`src/rtl/hog_axil_pkg.sv`:
```
// Shared constants, state types and byte-strobe helper for the HOG AXI4-Lite control slave.
package hog_axil_pkg;

  localparam logic [4:0] ADDR_CTRL       = 5'h00;
  localparam logic [4:0] ADDR_STATUS     = 5'h04;
  localparam logic [4:0] ADDR_IMG_WIDTH  = 5'h08;
  localparam logic [4:0] ADDR_IMG_HEIGHT = 5'h0C;
  localparam logic [4:0] ADDR_SRC_ADDR   = 5'h10;
  localparam logic [4:0] ADDR_DST_ADDR   = 5'h14;
  localparam logic [4:0] ADDR_IRQ_EN     = 5'h18;
  localparam logic [4:0] ADDR_VERSION    = 5'h1C;

  localparam int START_BIT  = 0;
  localparam int READY_BIT  = 0;
  localparam int DONE_BIT   = 1;
  localparam int IRQ_EN_BIT = 0;

  localparam logic [1:0] RESP_OKAY = 2'b00;

  typedef enum logic {W_IDLE, W_RESP} write_state_t;
  typedef enum logic {R_IDLE, R_DATA} read_state_t;

  // Replace only the byte lanes whose strobe is set.
  function automatic logic [31:0] mergeStrb(input logic [31:0] oldVal,
                                            input logic [31:0] newVal,
                                            input logic [3:0]  strb);
    logic [31:0] res;
    for (int b = 0; b < 4; b++) begin
      res[8*b +: 8] = strb[b] ? newVal[8*b +: 8] : oldVal[8*b +: 8];
    end
    return res;
  endfunction

endpackage

```
`src/rtl/hog_axil_slave.sv`:
```
// AXI4-Lite control slave for the HOG core: eight word registers, start pulse,
// sticky DONE with W1C, level interrupt and independent read/write channels.
module hog_axil_slave
  import hog_axil_pkg::*;
#(
  parameter int          C_S_AXI_GP_DATA_WIDTH = 32,
  parameter int          C_S_AXI_GP_ADDR_WIDTH = 5,
  parameter logic [31:0] HOG_VERSION           = 32'h0001_0000
) (
  input  logic                                 clk,
  input  logic                                 rst,
  input  logic [C_S_AXI_GP_ADDR_WIDTH-1:0]     s_axi_awaddr,
  input  logic [2:0]                           s_axi_awprot,
  input  logic                                 s_axi_awvalid,
  output logic                                 s_axi_awready,
  input  logic [C_S_AXI_GP_DATA_WIDTH-1:0]     s_axi_wdata,
  input  logic [C_S_AXI_GP_DATA_WIDTH/8-1:0]   s_axi_wstrb,
  input  logic                                 s_axi_wvalid,
  output logic                                 s_axi_wready,
  output logic [1:0]                           s_axi_bresp,
  output logic                                 s_axi_bvalid,
  input  logic                                 s_axi_bready,
  input  logic [C_S_AXI_GP_ADDR_WIDTH-1:0]     s_axi_araddr,
  input  logic [2:0]                           s_axi_arprot,
  input  logic                                 s_axi_arvalid,
  output logic                                 s_axi_arready,
  output logic [C_S_AXI_GP_DATA_WIDTH-1:0]     s_axi_rdata,
  output logic [1:0]                           s_axi_rresp,
  output logic                                 s_axi_rvalid,
  input  logic                                 s_axi_rready,
  input  logic                                 ready_i,
  input  logic                                 done_i,
  output logic                                 start_o,
  output logic [15:0]                          img_width_o,
  output logic [15:0]                          img_height_o,
  output logic [31:0]                          src_addr_o,
  output logic [31:0]                          dst_addr_o,
  output logic                                 irq_o
);

  write_state_t r_wState, w_wStateNext;
  read_state_t  r_rState, w_rStateNext;

  logic        r_awHeld, r_wHeld;
  logic [2:0]  r_awIdx;
  logic [31:0] r_wData;
  logic [3:0]  r_wStrb;

  logic [15:0] r_imgWidth, r_imgHeight;
  logic [31:0] r_srcAddr, r_dstAddr;
  logic        r_irqEn, r_done, r_start;
  logic [31:0] r_rdata;

  logic        w_bvalid, w_rvalid;
  logic        w_awFire, w_wFire, w_arFire, w_commit;
  logic [2:0]  w_wrIdx;
  logic [31:0] w_wrData, w_oldVal, w_merged;
  logic [3:0]  w_wrStrb;
  logic [31:0] w_regs [8];
  logic        w_unused;

  assign w_bvalid = (r_wState == W_RESP);
  assign w_rvalid = (r_rState == R_DATA);

  assign s_axi_awready = !r_awHeld && !w_bvalid;
  assign s_axi_wready  = !r_wHeld && !w_bvalid;
  assign s_axi_arready = !w_rvalid;

  assign w_awFire = s_axi_awvalid && s_axi_awready;
  assign w_wFire  = s_axi_wvalid && s_axi_wready;
  assign w_arFire = s_axi_arvalid && s_axi_arready;

  // Commit in the cycle the second of AW/W is either already held or arriving.
  assign w_commit = (r_wState == W_IDLE) && (r_awHeld || w_awFire) && (r_wHeld || w_wFire);
  assign w_wrIdx  = r_awHeld ? r_awIdx : s_axi_awaddr[4:2];
  assign w_wrData = r_wHeld ? r_wData : s_axi_wdata;
  assign w_wrStrb = r_wHeld ? r_wStrb : s_axi_wstrb;

  always_comb begin
    w_regs = '{default: '0};
    w_regs[ADDR_STATUS[4:2]][READY_BIT]     = ready_i;
    w_regs[ADDR_STATUS[4:2]][DONE_BIT]      = r_done;
    w_regs[ADDR_IMG_WIDTH[4:2]][15:0]       = r_imgWidth;
    w_regs[ADDR_IMG_HEIGHT[4:2]][15:0]      = r_imgHeight;
    w_regs[ADDR_SRC_ADDR[4:2]]              = r_srcAddr;
    w_regs[ADDR_DST_ADDR[4:2]]              = r_dstAddr;
    w_regs[ADDR_IRQ_EN[4:2]][IRQ_EN_BIT]    = r_irqEn;
    w_regs[ADDR_VERSION[4:2]]               = HOG_VERSION;
  end

  assign w_oldVal = w_regs[w_wrIdx];
  assign w_merged = mergeStrb(w_oldVal, w_wrData, w_wrStrb);

  always_comb begin
    w_wStateNext = r_wState;
    case (r_wState)
      W_IDLE:  if (w_commit)     w_wStateNext = W_RESP;
      W_RESP:  if (s_axi_bready) w_wStateNext = W_IDLE;
      default: w_wStateNext = W_IDLE;
    endcase
  end

  always_comb begin
    w_rStateNext = r_rState;
    case (r_rState)
      R_IDLE:  if (w_arFire)     w_rStateNext = R_DATA;
      R_DATA:  if (s_axi_rready) w_rStateNext = R_IDLE;
      default: w_rStateNext = R_IDLE;
    endcase
  end

  always_ff @(posedge clk) begin
    if (rst) begin
      r_wState <= W_IDLE;
      r_rState <= R_IDLE;
    end else begin
      r_wState <= w_wStateNext;
      r_rState <= w_rStateNext;
    end
  end

  always_ff @(posedge clk) begin
    if (rst) begin
      r_awHeld    <= 1'b0;
      r_wHeld     <= 1'b0;
      r_awIdx     <= '0;
      r_wData     <= '0;
      r_wStrb     <= '0;
      r_imgWidth  <= '0;
      r_imgHeight <= '0;
      r_srcAddr   <= '0;
      r_dstAddr   <= '0;
      r_irqEn     <= 1'b0;
      r_done      <= 1'b0;
      r_start     <= 1'b0;
      r_rdata     <= '0;
    end else begin
      if (w_awFire) begin
        r_awHeld <= 1'b1;
        r_awIdx  <= s_axi_awaddr[4:2];
      end
      if (w_wFire) begin
        r_wHeld <= 1'b1;
        r_wData <= s_axi_wdata;
        r_wStrb <= s_axi_wstrb;
      end
      if (w_bvalid && s_axi_bready) begin
        r_awHeld <= 1'b0;
        r_wHeld  <= 1'b0;
      end

      // A start request while the core is busy is dropped, not queued.
      r_start <= w_commit && (w_wrIdx == ADDR_CTRL[4:2]) && w_wrStrb[0]
                 && w_wrData[START_BIT] && ready_i;

      if (w_commit) begin
        case (w_wrIdx)
          ADDR_IMG_WIDTH[4:2]:  r_imgWidth  <= w_merged[15:0];
          ADDR_IMG_HEIGHT[4:2]: r_imgHeight <= w_merged[15:0];
          ADDR_SRC_ADDR[4:2]:   r_srcAddr   <= w_merged;
          ADDR_DST_ADDR[4:2]:   r_dstAddr   <= w_merged;
          ADDR_IRQ_EN[4:2]:     r_irqEn     <= w_merged[IRQ_EN_BIT];
          default: ;
        endcase
      end

      // A completion arriving with the W1C wins so it is never lost.
      if (done_i) begin
        r_done <= 1'b1;
      end else if (w_commit && (w_wrIdx == ADDR_STATUS[4:2]) && w_wrStrb[0]
                   && w_wrData[DONE_BIT]) begin
        r_done <= 1'b0;
      end

      if (w_arFire) begin
        r_rdata <= w_regs[s_axi_araddr[4:2]];
      end
    end
  end

  assign s_axi_bvalid = w_bvalid;
  assign s_axi_bresp  = RESP_OKAY;
  assign s_axi_rvalid = w_rvalid;
  assign s_axi_rresp  = RESP_OKAY;
  assign s_axi_rdata  = r_rdata;
  assign start_o      = r_start;
  assign img_width_o  = r_imgWidth;
  assign img_height_o = r_imgHeight;
  assign src_addr_o   = r_srcAddr;
  assign dst_addr_o   = r_dstAddr;
  assign irq_o        = r_done && r_irqEn;

  assign w_unused = ^{s_axi_awprot, s_axi_arprot, s_axi_awaddr[1:0], s_axi_araddr[1:0]};

endmodule

```
`config.mk`:
```
export PLATFORM = asap7
export DESIGN_NAME = hog_axil_slave
export DESIGN_NICKNAME = d
export VERILOG_FILES = /design/src/rtl/hog_axil_pkg.sv /design/src/rtl/hog_axil_slave.sv
export SDC_FILE = /design/constraint.sdc
export NUM_CORES = 1
export LEC_CHECK = 0
export ABC_AREA = 1
export BUFFER_PORTS_ARGS = -buffer_cell BUFx2_ASAP7_75t_R
export CAP_MARGIN = 5
export CORE_MARGIN = 1.5
export CORE_UTILIZATION = 57
export CORNER = TC
export CTS_CLUSTER_SIZE = 8
export DETAILED_ROUTE_END_ITERATION = 10
export GPL_TIMING_DRIVEN = 1
export HOLD_SLACK_MARGIN = 5.0
export PLACE_DENSITY_LB_ADDON = 0.08
export SLEW_MARGIN = 20
export SYNTH_ARGS = -nofsm -noshare
export SYNTH_HDL_FRONTEND = slang
export SYNTH_SLANG_ARGS = --single-unit
```
`constraint.sdc`:
```
# times in ps, capacitances in fF
create_clock -name clk -period 340 [get_ports clk]
set_clock_uncertainty 10 [all_clocks]
set_input_delay 68 -clock clk [delete_from_list [all_inputs] [get_ports clk]]
set_output_delay 68 -clock clk [all_outputs]
set_load 1 [all_outputs]
```
==> results summary <==
At the placement stage, the worst setup path has a slack of 8.32 ps. The checks that failed: setup timing. The post-detailed-route DRC marker count came out at 0. The most common library cell in the layout ignoring fill and taps is BUFx2_ASAP7_75t_R. The starting DRC count in detailed routing came out at 239. The final weighted congestion of routability-driven global placement came out at 0.576. The hold path depth is 4. The worst hold path begins at done_i. Sequential cells account for approximately two fifths of the total power. The post-detailed-route count of antenna-violating nets is 0. Setup violations remaining at the end of the flow were counted as 37.

The number of instances in the synthesized netlist is 1,189. The final worst hold slack is 9.31 ps. In this run the worst path has a maximum fanout of 37. The cell sitting at the root of the clock tree is a BUFx4_ASAP7_75t_R. The maximum root-to-sink buffer count came out at 2.

The number of antenna diodes in the final layout is 0. At the later pin of the worst-skew pair, clock insertion delay measures 89 ps. The final count of pins violating max slew is 0. In the final layout, the multi-input gates occupy 79.9 µm².

The endpoint type of the worst setup path is a register. The final hold violation count came to 0. The worst hold path terminates at r_done. Before antenna repair, the detailed router went through 4 iterations. The fmax is around 2800 MHz.

STA classifies the critical path startpoint as a register. The power dissipated by switching net loads came out at 0.525 mW. Global routing used 11.1% of the available tracks. The ratio of routed vias to standard cells came out at 7.40.

The routed layout has 11,249 vias. The number of buffers created by CTS came out at 17. The number of clock sinks came out at approximately 170. The library cells used most frequently in the layout, excluding fill and tap cells, are 226 x BUFx2_ASAP7_75t_R, 175 x AOI21x1_ASAP7_75t_R, 173 x DFFHQNx1_ASAP7_75t_R. The worst voltage drop across the vdd grid came out at roughly 4.1 mV.

The leakage component of the power came out at 158 nW. The total standard cell area after synthesis is 146 µm². The number of global-route vias before repair is between 9,000 and 10,000. TritonCTS built the clock tree. The clock group share of total power is 35.8%. The placed instance count came out at 1,447. Dividing total power by cell area gives a power density of 10,000 mW/mm².

The number of inserted filler cells in the final layout is approximately 1,400. The worst register-to-register path begins at r_awHeld. The transition time at the pin with the least slew margin is between 150 and 200 ps. In the final timing run, aggregate negative setup slack is -521 ps. The detailed-route wire length came out at 3.38 mm. The switching portion of total power is 30.8%. The ratio of final minimum period to clock period came out at 106%. The setup path with the least slack is of type reg2reg. Headroom to the max-slew limit came out at 46.7%.

The placed wire-length estimate after detailed placement came out at around 2.5 mm. For this run the aggregate overflow at the end of global routing stands at 0. Relative to the synthesized area, the layout overhead comes to 16.7%.

Sequential cells were found to cover 34.8% of the synthesized design area. The CTS H-tree depth is 4. The non-filler instance count after layout is 1,520. The number of warnings reported in the yosys synthesis log is 1. The post-synthesis register bit count is 174. For this configuration, the core starts out at a cell density of a little under 60%.

The number of buffer cells added on primary ports is 185. The required time of the critical path came out at 405 ps. 200 I/O pins were placed. The max-capacitance violation count is 0.

From left edge to right edge, the die measures 19.0 µm. The die outline area is 361 µm². The kind of path behind the tightest hold check is in2reg.

The least setup slack across all paths after layout is -20.8 ps. The first global-routing pass estimated ~5.2 mm of wire. The final net count came out at 1,453. The routed wirelength normalized by instance count is about 2.2 µm. The number of core rows came out at 58. The share of power burned in combinational logic is 23.9%. The number of cells on the worst reg-to-reg path came out at 9. The arrival time of the worst setup path came out at around 430 ps.

The storage element area is 50.8 µm². The minimum clock period after layout came out at roughly 360 ps. The pin count of the biggest net entering global routing is 76. The die is between 15 and 20 µm tall. The number of different library cells in the post-synthesis netlist came out at 30. The mean area per synthesized cell is ~0.12 µm². The internal power summed over all cells is between 1 and 1.5 mW. The flow ran to the end, but the final reports show violations. The fraction of final layout cells with drive strength greater than 1 is 32.6%. After clock tree synthesis, the clock-pin slew on the worst setup and hold paths is 17 ps. Setup slack on the worst reg-to-reg path comes out at -21 ps. The area of the core came out at 250 µm². The worst register-to-register path ends at img_width_o[3].
## power by group through the flow
stage	clock network [mW]	registers, mW	logic [mW]
6_report	0.609	0.687	0.406
3_5_place_dp	0	0.710	0.396
3_3_place_gp	0	0.709	0.394
4_1_cts	0.612	0.688	0.405
5_1_grt	0.628	0.689	0.426
2_1_floorplan	0	0.708	0.321
## layout make-up
class / count / area share, %
Tap cell: 116 / 1.99
Clock buffer: 23 / 3.19
Tie cell: 4 / 0.103
Timing Repair Buffer: 272 / 12.8
Sequential cell: 174 / 29.8
Multi-Input combinational cell: 759 / 46.9
Clock inverter: 8 / 0.882
Inverter: 164 / 4.27
## state kept, by name, indices dropped and copies added (netlist names)
name          flops
s_axi_bvalid      1
s_axi_rvalid      1
dst_addr_o       32
r_awHeld          1
r_wData          32
r_wStrb           4
img_height_o     16
start_o           1
r_awIdx           3
r_done            1
r_irqEn           1
r_wHeld           1
src_addr_o       32
s_axi_rdata      32
img_width_o      16
## logic make-up (layout without fill, tap and decap cells)
logic type | Yosys count | count (layout) | share of synthesized area, %
DFF | 174 | 174 | 34.8
buffers and inverters | 255 | 467 | 10.5
and+or+nand+nor | 202 | 202 | 12.8
other | 1 | 4 | 0.0300
AOI/OAI and AO/OA | 557 | 557 | 41.9
## worst max-delay path by stage
stage	start	end	slack (ps)	depth (start not counted)
after global routing	r_awHeld	dst_addr_o[10]	-17	9
after detailed placement	r_awHeld	src_addr_o[7]	8	9
final	r_awHeld	img_width_o[3]	-21	9
after floorplan	r_awHeld	src_addr_o[24]	45	9
after global placement	r_awHeld	r_irqEn	12	9
after CTS	r_awHeld	dst_addr_o[30]	0.8	7
## through the flow
step                      area [µm²]  util (%)  total power, mW
after floorplan                  146         -             1.03
after global placement           160      64.0             1.10
after detailed placement         160      64.0             1.11
after CTS                        170      67.9             1.71
after global routing             170      68.0             1.74
final                            170      68.0             1.70
## metal layers
layer | global-route usage [%] | wire length, µm | vias to the layer above
M1 | - | - | 4355
M4 | 3.60 | 377 | 110
M5 | 2.05 | 85 | 0
M2 | 28.9 | 1440 | 6091
M6 | 0 | 0 | 0
M3 | 19.8 | 1470 | 693
M7 | 0 | 0 | -
## timing repair
action                                  CTS  global route
endpoints found under the setup margin    0            86
setup buffers                             0             1
hold endpoints to repair                 41             2
resized for setup                         0             3
hold buffers                             39             2
## worst max-delay path, stage by stage (launching register included)
cell and delay [ps]:
DFFHQNx1_ASAP7_75t_R 63, BUFx3_ASAP7_75t_R 36, AND2x2_ASAP7_75t_R 27, NOR2x1_ASAP7_75t_R 17, BUFx6f_ASAP7_75t_R 30, NAND2x1_ASAP7_75t_R 37
OAI21x1_ASAP7_75t_R 16, AO21x1_ASAP7_75t_R 28, AOI21x1_ASAP7_75t_R 27, AOI21x1_ASAP7_75t_R 15
## cell usage after synthesis (all sizes together)
cell    count  area (µm²)
NAND2      39        3.59
OA21       80        8.16
DFFHQN    174        50.7
OAI21     127        14.8
NAND3       4       0.642
AO22       15        1.97
AND5        1       0.117
NOR2      104        9.56
OA211      18        2.10
AO21      126        11.0
OR3         1      0.0875
INV       164        7.22
AOI211     10        1.75
TIELO       1      0.0437
AO32        2       0.233
AND3       14        1.22
AOI21     175        20.4
AOI221      1       0.204
NOR3        1       0.160
BUF        91        8.09
AOI22       3       0.437
AND2       38        3.32
Power figures use the tool's default switching activity.
